===== src/rtl/mem_port_arbiter_if.sv =====
// rtl/mem_port_arbiter_if.sv - requester and memory-side signal bundle for mem_port_arbiter
interface mem_port_arbiter_if #(
    parameter int ADDR_W = 32,
    parameter int DATA_W = 32
);
    logic                  i_req;
    logic [ADDR_W-1:0]     i_addr;
    logic [DATA_W-1:0]     i_rdata;
    logic                  i_ack;
    logic                  d_req;
    logic                  d_we;
    logic [ADDR_W-1:0]     d_addr;
    logic [DATA_W-1:0]     d_wdata;
    logic [DATA_W/8-1:0]   d_wmask;
    logic [DATA_W-1:0]     d_rdata;
    logic                  d_ack;
    logic                  m_req;
    logic                  m_we;
    logic [ADDR_W-1:0]     m_addr;
    logic [DATA_W-1:0]     m_wdata;
    logic [DATA_W/8-1:0]   m_wmask;
    logic [DATA_W-1:0]     m_rdata;
    logic                  m_ready;
    logic                  owner;
    logic                  busy;

    modport slave (
        input  i_req, i_addr, d_req, d_we, d_addr, d_wdata, d_wmask, m_rdata, m_ready,
        output i_rdata, i_ack, d_rdata, d_ack, m_req, m_we, m_addr, m_wdata, m_wmask,
               owner, busy
    );

    modport master (
        output i_req, i_addr, d_req, d_we, d_addr, d_wdata, d_wmask, m_rdata, m_ready,
        input  i_rdata, i_ack, d_rdata, d_ack, m_req, m_we, m_addr, m_wdata, m_wmask,
               owner, busy
    );
endinterface


===== src/rtl/mem_port_arbiter.sv =====
// rtl/mem_port_arbiter.sv - shares one memory port between fetch (I) and data (D) requesters
// Optional I starvation guard: define MEM_PORT_ARBITER_STARVE_GUARD_EN.
module mem_port_arbiter #(
    parameter int ADDR_W       = 32,
    parameter int DATA_W       = 32,
    parameter int STARVE_LIMIT = 4
) (
    input logic             clk,
    input logic             reset,
    mem_port_arbiter_if.slave bus
);
    localparam int MASK_W = DATA_W / 8;

    typedef enum logic [1:0] {IDLE, SERVE_I, SERVE_D} state_t;

    state_t              state;
    logic                m_req_q;
    logic                m_we_q;
    logic                owner_q;
    logic                busy_q;
    logic [ADDR_W-1:0]   m_addr_q;
    logic [DATA_W-1:0]   m_wdata_q;
    logic [MASK_W-1:0]   m_wmask_q;
    logic [DATA_W-1:0]   i_rdata_q;
    logic [DATA_W-1:0]   d_rdata_q;

    logic completing, arb_point, i_cand, d_cand, starve, grant_i, grant_d, i_ack_c, d_ack_c;

`ifdef MEM_PORT_ARBITER_STARVE_GUARD_EN
    localparam int CNT_W = $clog2(STARVE_LIMIT + 1);
    logic [CNT_W-1:0] starve_cnt;

    assign starve = (starve_cnt == CNT_W'(STARVE_LIMIT)) && bus.i_req;

    always_ff @(posedge clk) begin
        if (reset) begin
            starve_cnt <= '0;
        end else if (grant_i) begin
            starve_cnt <= '0;
        end else if (grant_d && bus.i_req && starve_cnt != CNT_W'(STARVE_LIMIT)) begin
            starve_cnt <= starve_cnt + 1'b1;
        end
    end
`else
    // Strict D priority; the limit only matters when the guard is built in.
    assign starve = (STARVE_LIMIT < 0);
`endif

    // The finishing owner's request is masked so the other side gets the port with no bubble.
    always_comb begin
        completing = m_req_q && bus.m_ready && !reset;
        i_ack_c    = completing && (state == SERVE_I);
        d_ack_c    = completing && (state == SERVE_D);
        arb_point  = (state == IDLE) || completing;
        i_cand     = bus.i_req && (state != SERVE_I);
        d_cand     = bus.d_req && (state != SERVE_D);
        grant_i    = arb_point && i_cand && (!d_cand || starve);
        grant_d    = arb_point && d_cand && !grant_i;
    end

    always_ff @(posedge clk) begin
        if (reset) begin
            state     <= IDLE;
            m_req_q   <= 1'b0;
            m_we_q    <= 1'b0;
            owner_q   <= 1'b0;
            busy_q    <= 1'b0;
            m_addr_q  <= '0;
            m_wdata_q <= '0;
            m_wmask_q <= '0;
            i_rdata_q <= '0;
            d_rdata_q <= '0;
        end else begin
            if (grant_d) begin
                state     <= SERVE_D;
                m_req_q   <= 1'b1;
                busy_q    <= 1'b1;
                owner_q   <= 1'b1;
                m_we_q    <= bus.d_we;
                m_addr_q  <= bus.d_addr;
                m_wdata_q <= bus.d_wdata;
                m_wmask_q <= bus.d_wmask;
            end else if (grant_i) begin
                state     <= SERVE_I;
                m_req_q   <= 1'b1;
                busy_q    <= 1'b1;
                owner_q   <= 1'b0;
                m_we_q    <= 1'b0;
                m_addr_q  <= bus.i_addr;
                m_wdata_q <= '0;
                m_wmask_q <= '0;
            end else if (completing) begin
                state     <= IDLE;
                m_req_q   <= 1'b0;
                busy_q    <= 1'b0;
            end
            if (i_ack_c) i_rdata_q <= bus.m_rdata;
            if (d_ack_c) d_rdata_q <= bus.m_rdata;
        end
    end

    assign bus.m_req   = m_req_q;
    assign bus.m_we    = m_we_q;
    assign bus.m_addr  = m_addr_q;
    assign bus.m_wdata = m_wdata_q;
    assign bus.m_wmask = m_wmask_q;
    assign bus.owner   = owner_q;
    assign bus.busy    = busy_q;
    assign bus.i_ack   = i_ack_c;
    assign bus.d_ack   = d_ack_c;
    assign bus.i_rdata = i_ack_c ? bus.m_rdata : i_rdata_q;
    assign bus.d_rdata = d_ack_c ? bus.m_rdata : d_rdata_q;
endmodule

===== src/flat_wrapper.sv =====
// flat-port wrapper written by rule: the top's interface ports become plain ports
module mem_port_arbiter_flat 
#(
    parameter int ADDR_W       = 32,
    parameter int DATA_W       = 32,
    parameter int STARVE_LIMIT = 4
)
  (clk, reset, bus_i_req, bus_i_addr, bus_d_req, bus_d_we, bus_d_addr, bus_d_wdata, bus_d_wmask, bus_m_rdata, bus_m_ready, bus_i_rdata, bus_i_ack, bus_d_rdata, bus_d_ack, bus_m_req, bus_m_we, bus_m_addr, bus_m_wdata, bus_m_wmask, bus_owner, bus_busy);
  mem_port_arbiter_if #(.ADDR_W(ADDR_W), .DATA_W(DATA_W)) bus_i ();
  input logic clk;
  input logic reset;
  input wire logic [$bits(bus_i.i_req)-1:0] bus_i_req;
  input wire logic [$bits(bus_i.i_addr)-1:0] bus_i_addr;
  input wire logic [$bits(bus_i.d_req)-1:0] bus_d_req;
  input wire logic [$bits(bus_i.d_we)-1:0] bus_d_we;
  input wire logic [$bits(bus_i.d_addr)-1:0] bus_d_addr;
  input wire logic [$bits(bus_i.d_wdata)-1:0] bus_d_wdata;
  input wire logic [$bits(bus_i.d_wmask)-1:0] bus_d_wmask;
  input wire logic [$bits(bus_i.m_rdata)-1:0] bus_m_rdata;
  input wire logic [$bits(bus_i.m_ready)-1:0] bus_m_ready;
  output wire logic [$bits(bus_i.i_rdata)-1:0] bus_i_rdata;
  output wire logic [$bits(bus_i.i_ack)-1:0] bus_i_ack;
  output wire logic [$bits(bus_i.d_rdata)-1:0] bus_d_rdata;
  output wire logic [$bits(bus_i.d_ack)-1:0] bus_d_ack;
  output wire logic [$bits(bus_i.m_req)-1:0] bus_m_req;
  output wire logic [$bits(bus_i.m_we)-1:0] bus_m_we;
  output wire logic [$bits(bus_i.m_addr)-1:0] bus_m_addr;
  output wire logic [$bits(bus_i.m_wdata)-1:0] bus_m_wdata;
  output wire logic [$bits(bus_i.m_wmask)-1:0] bus_m_wmask;
  output wire logic [$bits(bus_i.owner)-1:0] bus_owner;
  output wire logic [$bits(bus_i.busy)-1:0] bus_busy;
  assign bus_i.i_req = bus_i_req;
  assign bus_i.i_addr = bus_i_addr;
  assign bus_i.d_req = bus_d_req;
  assign bus_i.d_we = bus_d_we;
  assign bus_i.d_addr = bus_d_addr;
  assign bus_i.d_wdata = bus_d_wdata;
  assign bus_i.d_wmask = bus_d_wmask;
  assign bus_i.m_rdata = bus_m_rdata;
  assign bus_i.m_ready = bus_m_ready;
  assign bus_i_rdata = bus_i.i_rdata;
  assign bus_i_ack = bus_i.i_ack;
  assign bus_d_rdata = bus_i.d_rdata;
  assign bus_d_ack = bus_i.d_ack;
  assign bus_m_req = bus_i.m_req;
  assign bus_m_we = bus_i.m_we;
  assign bus_m_addr = bus_i.m_addr;
  assign bus_m_wdata = bus_i.m_wdata;
  assign bus_m_wmask = bus_i.m_wmask;
  assign bus_owner = bus_i.owner;
  assign bus_busy = bus_i.busy;
  mem_port_arbiter #(.ADDR_W(ADDR_W), .DATA_W(DATA_W), .STARVE_LIMIT(STARVE_LIMIT)) u_core (.clk(clk), .reset(reset), .bus(bus_i));
endmodule

===== config.mk =====
export PLATFORM = asap7
export DESIGN_NAME = mem_port_arbiter_flat
export DESIGN_NICKNAME = d
export VERILOG_FILES = /design/src/rtl/mem_port_arbiter_if.sv /design/src/rtl/mem_port_arbiter.sv /design/src/flat_wrapper.sv
export SDC_FILE = /design/constraint.sdc
export NUM_CORES = 1
export LEC_CHECK = 0
export BUFFER_PORTS_ARGS = -buffer_cell BUFx2_ASAP7_75t_R
export CAP_MARGIN = 25
export CORE_MARGIN = 1.2
export CORE_UTILIZATION = 42
export CORNER = BC
export CTS_BUF_LIST = BUFx4_ASAP7_75t_R BUFx8_ASAP7_75t_R BUFx16f_ASAP7_75t_R
export DETAILED_ROUTE_END_ITERATION = 6
export PLACE_DENSITY = 0.81
export SYNTH_ARGS = -nofsm -noshare
export SYNTH_HDL_FRONTEND = slang
export SYNTH_SLANG_ARGS = --single-unit

===== constraint.sdc =====
# times in ps, capacitances in fF
create_clock -name clk -period 522 [get_ports clk]
set_input_delay 130.5 -clock clk [delete_from_list [all_inputs] [get_ports clk]]
set_output_delay 130.5 -clock clk [all_outputs]
set_load 2 [all_outputs]

---- After elaboration in Yosys (flattened, before gate mapping) ----
Index checks and enable logic that the tools add are counted.
storage, ports and cells
  word-level logic and storage cells ...... 50
  register bits ........................... 137
  output and inout port bits .............. 138
operators by class
  eq/ne operators ......................... 4
  multiplexer cells ....................... 17
  reductions and logical operators ........ 19
operator list
  cell                                                                      count
  32-bit 2-to-1 mux                                                         6
  1-bit logical AND                                                         10
  4-bit 2-to-1 mux                                                          2
  1-bit 2-to-1 mux                                                          6
  2-bit 2-to-1 mux                                                          3
  2-bit nonzero test                                                        2
  1-bit logical NOT                                                         3
  3-bit nonzero test                                                        1
  2-bit by 1-bit == test with 1-bit output (second input constant)          1
  2-bit == test (second input constant)                                     1
  2-bit logical NOT                                                         1
  2-bit by 1-bit inequality test with 1-bit output (second input constant)  1
  2-bit inequality test (second input constant)                             1
  2-bit OR reduction                                                        1
  1-bit logical OR                                                          1

---- Depth between registers and ports, before layout ----
Gate-level depths: netlist (run 1).
  depth in word-level cells ............... 8
  depth in mapped cells ................... 7
  gate-level depth less buffers ........... 4

---- Worst setup path after synthesis (run 1) ----
Ideal clock, no wire load.
  path type ............................... input-to-output
  from .................................... input reset
  to ...................................... output bus_d_rdata[22]
  data required time ...................... 391.5 ps
  path slack .............................. 134.4 ps
  cell stages on the path ................. 6
  arrival time ............................ 257.1 ps
  cell sequence ........................... BUFx6f OR5x1 BUFx3 BUFx3 BUFx3 OA21x2
between the ends
  word-level cells in the longest chain between the ends .. 4
ends and longest elaborated chain
  item               line                     text
  from (decl)        flat_wrapper.sv:11       input logic reset;
  1-bit logical NOT  mem_port_arbiter.sv:51   completing = m_req_q && bus.m_ready && !reset;
  1-bit logical AND  mem_port_arbiter.sv:51
  1-bit logical AND  mem_port_arbiter.sv:53   d_ack_c = completing && (state == SERVE_D);
  32-bit 2-to-1 mux  mem_port_arbiter.sv:112  assign bus.d_rdata = d_ack_c ? bus.m_rdata : d_rdata_q;
  to (decl)          flat_wrapper.sv:23       output wire logic [$bits(bus_i.d_rdata)-1:0] bus_d_rdata;
No other way between the ends.

---- Final worst setup path (run 1) ----
  from .................................... input bus_m_ready
  to ...................................... output bus_i_rdata[28]
between the ends
  word-level cells in the longest chain between the ends .. 4
ends and longest elaborated chain
  item                            line                     text
  from (decl)                     flat_wrapper.sv:20       input wire logic [$bits(bus_i.m_ready)-1:0] bus_m_ready;
  1-bit logical AND (2 in a row)  mem_port_arbiter.sv:51
  1-bit logical AND               mem_port_arbiter.sv:52   i_ack_c = completing && (state == SERVE_I);
  32-bit 2-to-1 mux               mem_port_arbiter.sv:111  assign bus.i_rdata = i_ack_c ? bus.m_rdata : i_rdata_q;
  to (decl)                       flat_wrapper.sv:21       output wire logic [$bits(bus_i.i_rdata)-1:0] bus_i_rdata;
No other way between the ends.

==> results.json, run 1 <==
{
  "grt_pass1_wl_um": 3440,
  "place_inst": 993,
  "synthXorXnorAreaFrac_pct": 0,
  "cts_root_buf": "BUFx4",
  "crit_type": "in2out",
  "rr_worst_depth": 4,
  "synth_ff_type": "DFFHQNx1",
  "hold_depth": 2,
  "pwr-share-seq_pct": 35.6,
  "p_sw_share_pct": 25.8,
  "maxCapViolCount": 0,
  "worst_slew_pin_slew_ps": 172,
  "fmax_mhz": 2160,
  "rsz0062_at_grt": "false",
  "synth.distinct_cells": 29,
  "cp_max_fo": 53,
  "drive_above_1_share_pct": 64.2,
  "synthMostInstantiatedCell": "DFFHQNx1",
  "pwr_density_cell_nw_per_um2": 10500,
  "synthToLayoutAreaGrowth_pct": 26.2,
  "clkLatencyLatePin_ps": 76,
  "cp-end-kind": "output port",
  "postCtsSetupRepairBufs": 0,
  "startpoint_type": "primary input",
  "synthCells": 676,
  "routed_wl_um": 2240,
  "dieWidth_um": 17.5,
  "synth_top_area_share_pct": 41.9,
  "tns_ps": 0,
  "critPathArrivalTime_ps": 332,
  "synthAdderAreaFrac_pct": 0,
  "ant_nets": 0,
  "core_area_um2": 223,
  "r2r-end": "u_core.bus.m_addr[7]",
  "r2r_start": "u_core.state[0]",
  "rows": 55,
  "globalplace.congestion": 0.537,
  "synth_area_leaders": "DFFHQNx1 42%, OA211x2 12%, AO211x2 7.8%",
  "final_cells": 1025,
  "syn_nets": 814,
  "min_to": "u_core.bus.m_wdata[5]",
  "fin_crit_ps": 463,
  "drv_slew": 0,
  "synthSimpleGateAreaFrac_pct": 10.7,
  "n_antenna_cell": 0,
  "dpl.hpwl_um": 1620,
  "hold_class": "reg2reg",
  "grt_usage_pct": 8.68,
  "ioPinCount": 276,
  "die_y_um": 17.5,
  "synth-compound-area-share_pct": 36.7,
  "start_util_pct": 42.8,
  "syn_area_per_cell_um2": 0.141,
  "hold_buffers": 0,
  "grt_max_degree": 98,
  "synth_seq_cells": 137,
  "cts_tree": "done",
  "cts_made_buffers": 17,
  "yosys.area.top_type": "DFFHQNx1",
  "wl_per_cell_um": 2.19,
  "clkPwrFrac_pct": 45.6,
  "dpl_cell_area_um2": 113,
  "first_pass_iters": 4,
  "via_count": 7374,
  "clk_pin_slew_ps": 11,
  "synth_comb_area_leader": "compound AO/OA/AOI/OAI gates",
  "clock_skew_ps": 4.50,
  "setup_violations": 0,
  "drt_iter0_markers": 176,
  "via_per_inst": 7.19,
  "io_buffers": 275,
  "fin_crit_sh_pct": 88.6,
  "cts_buffer_depth": 2,
  "critPathRequiredTime_ps": 392,
  "p_sw_uw": 325,
  "final_nets": 1040,
  "stdcell_area_um2": 120,
  "intPower_uw": 935,
  "overflow": 0,
  "status": "completed",
  "vdd_drop_max_uv": 3500,
  "synth_common_cells": "137 x DFFHQNx1, 97 x OA211x2, 74 x INVx1",
  "slew_headroom_pct": 46.3,
  "netlist_area_um2": 95.4,
  "hold_violations": 0,
  "power_frac_comb_pct": 18.7,
  "clock_sinks": 137,
  "ys_async_sr_fraction_pct": 0,
  "r2r_setup_slack_ps": 256,
  "yosysWarnings": 1,
  "cts.repair.resized": 0,
  "seq_area_frac_synth_pct": 41.9,
  "drc": 0,
  "htree_num_levels": 4,
  "die-area_um2": 305,
  "grt_pass1_vias": 6754,
  "hold_start": "u_core.bus.m_wdata[5]",
  "leakage_nw": 75.3
}
==> sequential cells by signal, summed over array words and instances (netlist names) <==
| name | count |
|---|---|
| u_core.bus.m_addr | 32 |
| u_core.bus.m_wdata | 32 |
| u_core.d_rdata_q | 32 |
| u_core.i_rdata_q | 32 |
| u_core.bus.m_wmask | 4 |
| u_core.state | 2 |
| u_core.bus.m_req | 1 |
| u_core.bus.m_we | 1 |
| u_core.bus.owner | 1 |
==> power groups by stage <==
stage / clock network (mW) / registers (mW) / logic [mW]
after floorplan: 0 / 0.458 / 0.180
after global placement: 0 / 0.460 / 0.235
after detailed placement: 0 / 0.460 / 0.236
after CTS: 0.582 / 0.449 / 0.237
after global routing: 0.595 / 0.450 / 0.248
final: 0.575 / 0.449 / 0.236
==> layout make-up <==
class	instances	area [µm²]
clock buffers	22	6.47
clock inverters	10	1.12
fillers	1118	103
inverters	78	3.51
multi-input cells	385	45.3
flip-flops and latches	137	39.9
well taps	110	3.21
repair buffers	283	20.9
==> critical path, stage by stage <==
cell and delay [ps]:
BUFx2 15, INVx1 12, OR5x2 61, BUFx6f 30
NAND2x1 23, OA21x2 18, BUFx2 15
==> worst max-delay path by stage <==
stage	startpoint	to	slack (ps)	depth (start not counted)
global route	bus_m_ready	bus_i_rdata[28]	53	7
global placement	bus_m_ready	bus_i_rdata[0]	73	7
finish	bus_m_ready	bus_i_rdata[28]	59	7
CTS	bus_m_ready	bus_i_rdata[14]	69	7
floorplan	reset	bus_d_rdata[22]	134	6
detailed placement	bus_m_ready	bus_i_rdata[14]	68	7
==> metal layers <==
metal,track usage (%),wire length (µm),vias up
M7,0,0,-
M6,0,0,0
M5,3.22,137,0
M4,5.64,345,136
M3,14.2,912,559
M2,20.1,847,3779
M1,-,-,2900
==> cell families after synthesis <==
family / after synthesis
simple gates: 113
flops: 137
compound gates: 272
buf+inv: 154
==> placed cells by master, fill, tap and decap left out, drive strengths merged <==
cell type,n
OR2,1
AND5,1
DFFHQN,137
OR5,3
NAND2,65
BUF,305
CKINVDC,1
OR3,2
NOR2,3
AO221,1
AO22,1
OA21,64
AO32,70
AND3,4
AOI21,4
AO211,32
NAND3,1
OA211,97
INV,87
AND2,33
AO21,3
==> metrics by stage <==
step | power (mW) | worst slack, ps | hold slack [ps] | utilization, %
detailed placement | 0.696 | 68.5 | 48.5 | 50.6
finish | 1.26 | 59.4 | 48.9 | 54.0
global route | 1.29 | 52.6 | 49.7 | 54.0
CTS | 1.27 | 69.5 | 48.8 | 54.0
global placement | 0.695 | 73.1 | 48.1 | 50.6
floorplan | 0.637 | 134 | 47.0 | -
Power figures use the tool's default switching activity.
==> run 2, diff against run 1 <==
Settings changed: ABC_AREA set to 1, PLACE_DENSITY 0.81 to 0.8, SLEW_MARGIN set to 0.
==> results.json, run 2 <==
{
  "status": "completed",
  "tns_ps": 0,
  "final_common_cell": "BUFx2",
  "synth_comb_area_leader": "compound AO/OA/AOI/OAI gates",
  "synthAdderAreaFrac_pct": 0,
  "wl_per_cell_um": 1.97,
  "critPathRequiredTime_ps": 392,
  "pwr_density_cell_nw_per_um2": 10000,
  "first_pass_iters": 2,
  "fin_crit_ps": 462,
  "seq_area_frac_synth_pct": 38.2,
  "rsz0062_at_grt": "false",
  "yosys.area.top_type": "DFFHQNx1",
  "fin_hold_ws_ps": 42.3,
  "cp_max_fo": 58,
  "setup_violations": 0,
  "synthSimpleGateAreaFrac_pct": 23.6,
  "maxCapViolCount": 0,
  "worst_slew_pin_slew_ps": 191,
  "vdd_drop_max_uv": 3490,
  "cts_root_buf": "BUFx4",
  "fin_crit_sh_pct": 88.4,
  "clock_sinks": 137,
  "cts_made_buffers": 17,
  "hold_depth": 1,
  "startpoint_type": "primary input",
  "grt_pass1_vias": 7154,
  "pre_cts_slack_ps": 68.7,
  "synth.distinct_cells": 18,
  "grt_usage_pct": 8.59,
  "critPathArrivalTime_ps": 331,
  "synthCells": 796,
  "highest_layer": "M5",
  "mostFrequentLayoutCells": "274 x BUFx2, 137 x DFFHQNx1, 132 x NOR2x1, 110 x NAND2x1, 104 x AOI21x1",
  "die-area_um2": 330,
  "hold_violations": 0,
  "syn_nets": 934,
  "grt_max_degree": 66,
  "io_buffers": 275,
  "synth_common_cells": "137 x DFFHQNx1, 132 x NOR2x1, 110 x NAND2x1",
  "clkLatencyLatePin_ps": 77,
  "slew_headroom_pct": 40.4,
  "cts.repair.resized": 0,
  "ioPinCount": 276,
  "rows": 57,
  "cts_tree": "done",
  "start_util_pct": 43.2,
  "crit_type": "in2out",
  "die_y_um": 18.2,
  "synth_top_area_share_pct": 38.2,
  "final.setup.worst_slack_ps": 60.4,
  "syn_area_per_cell_um2": 0.131,
  "via_per_inst": 6.34,
  "wl_m3_um": 971,
  "synthMostInstantiatedCell": "DFFHQNx1",
  "synthXorXnorAreaFrac_pct": 0,
  "globalplace.congestion": 0.540,
  "m2_length_um": 839,
  "m4_length_um": 358,
  "dpl.hpwl_um": 1780,
  "ant_nets": 0,
  "synth_ff_type": "DFFHQNx1",
  "final_nets": 1181,
  "drive_above_1_share_pct": 34.2,
  "hold_buffers": 0,
  "overflow": 0,
  "ys_async_sr_fraction_pct": 0,
  "synthToLayoutAreaGrowth_pct": 26.7,
  "clock_skew_ps": 4.03,
  "dieWidth_um": 18.2,
  "grt_pass1_wl_um": 3660,
  "synth_seq_cells": 137,
  "hold_class": "reg2reg",
  "total_power_mw": 1.33,
  "n_antenna_cell": 0,
  "htree_num_levels": 4,
  "drv_slew": 0,
  "clk_pin_slew_ps": 11,
  "yosysWarnings": 1,
  "leakage_nw": 76.6,
  "rr_worst_depth": 6,
  "fmax_mhz": 2170,
  "drc": 0,
  "netlist_area_um2": 105,
  "routed_wl_um": 2310,
  "core_area_um2": 242,
  "cts_buffer_depth": 2,
  "synth-compound-area-share_pct": 30.0,
  "synth_area_leaders": "DFFHQNx1 38%, AOI21x1 12%, NOR2x1 11%",
  "postCtsSetupRepairBufs": 0,
  "drt_iter0_markers": 122,
  "via_count": 7413,
  "cp-end-kind": "output port"
}
## run 2: cell types whose count changed after synthesis, sizes merged, moves of 14 or more
cell	delta
AOI211	+64
AO211	-32
OA21	-63
NOR2	+130
AO32	-70
AOI21	+100
OAI21	+66
NAND2	+47
OA211	-97
BUF	-14
## run 2: power by group
group,switching [mW],total [mW],internal (mW)
registers,0.0115,0.455,0.443
logic,0.173,0.283,0.110
clock network,0.202,0.588,0.387
total,0.386,1.33,0.940
## run 2: cells by family after synthesis
group,Yosys count
AO/OA/AOI/OAI,237
buffers and inverters,143
flip-flops,137
AND/OR/NAND/NOR,279
## run 2: layout make-up
cell class | instances | area (µm²)
clock buffer | 22 | 6.69
clock inverter | 10 | 1.25
fill | 1258 | 109
inverter | 81 | 3.57
multi-input combinational | 516 | 56.0
sequential | 137 | 39.9
tap | 114 | 3.32
timing repair buffer | 290 | 21.7
## run 2: critical path: stages
cell	delay [ps]
BUFx3	11
NOR2x1	10
NAND2x1	20
INVx1	21
NAND2x2	19
BUFx6f	36
NOR2x1	26
AOI21x1	13
BUFx2	18
## run 2: metal layers
metal  up-vias  global-route usage (%)
M1        3053                       -
M2        3778                    18.4
M3         433                    14.9
M4         149                    6.24
M5           0                    3.10
M6           0                       0
M7           -                       0
## run 2: path summary, 6_finish.rpt
path                                           start                endpoint  slack, ps
worst max-delay path                           reset         bus_i_rdata[17]         60
worst min-delay path            u_core.i_rdata_q[14]    u_core.i_rdata_q[14]         42
worst max register to register       u_core.state[0]  u_core.bus.m_wdata[30]        253
worst min register to register  u_core.i_rdata_q[14]    u_core.i_rdata_q[14]         42
## run 2: stage by stage
stage | instances | utilization (%) | cell area (µm²)
after detailed placement | 1138 | 51.5 | 125
after CTS | 1170 | 54.8 | 132
after global routing | 1170 | 54.8 | 132
after floorplan | 796 | - | 105
final | 1170 | 54.8 | 132
after global placement | 1138 | 51.5 | 125
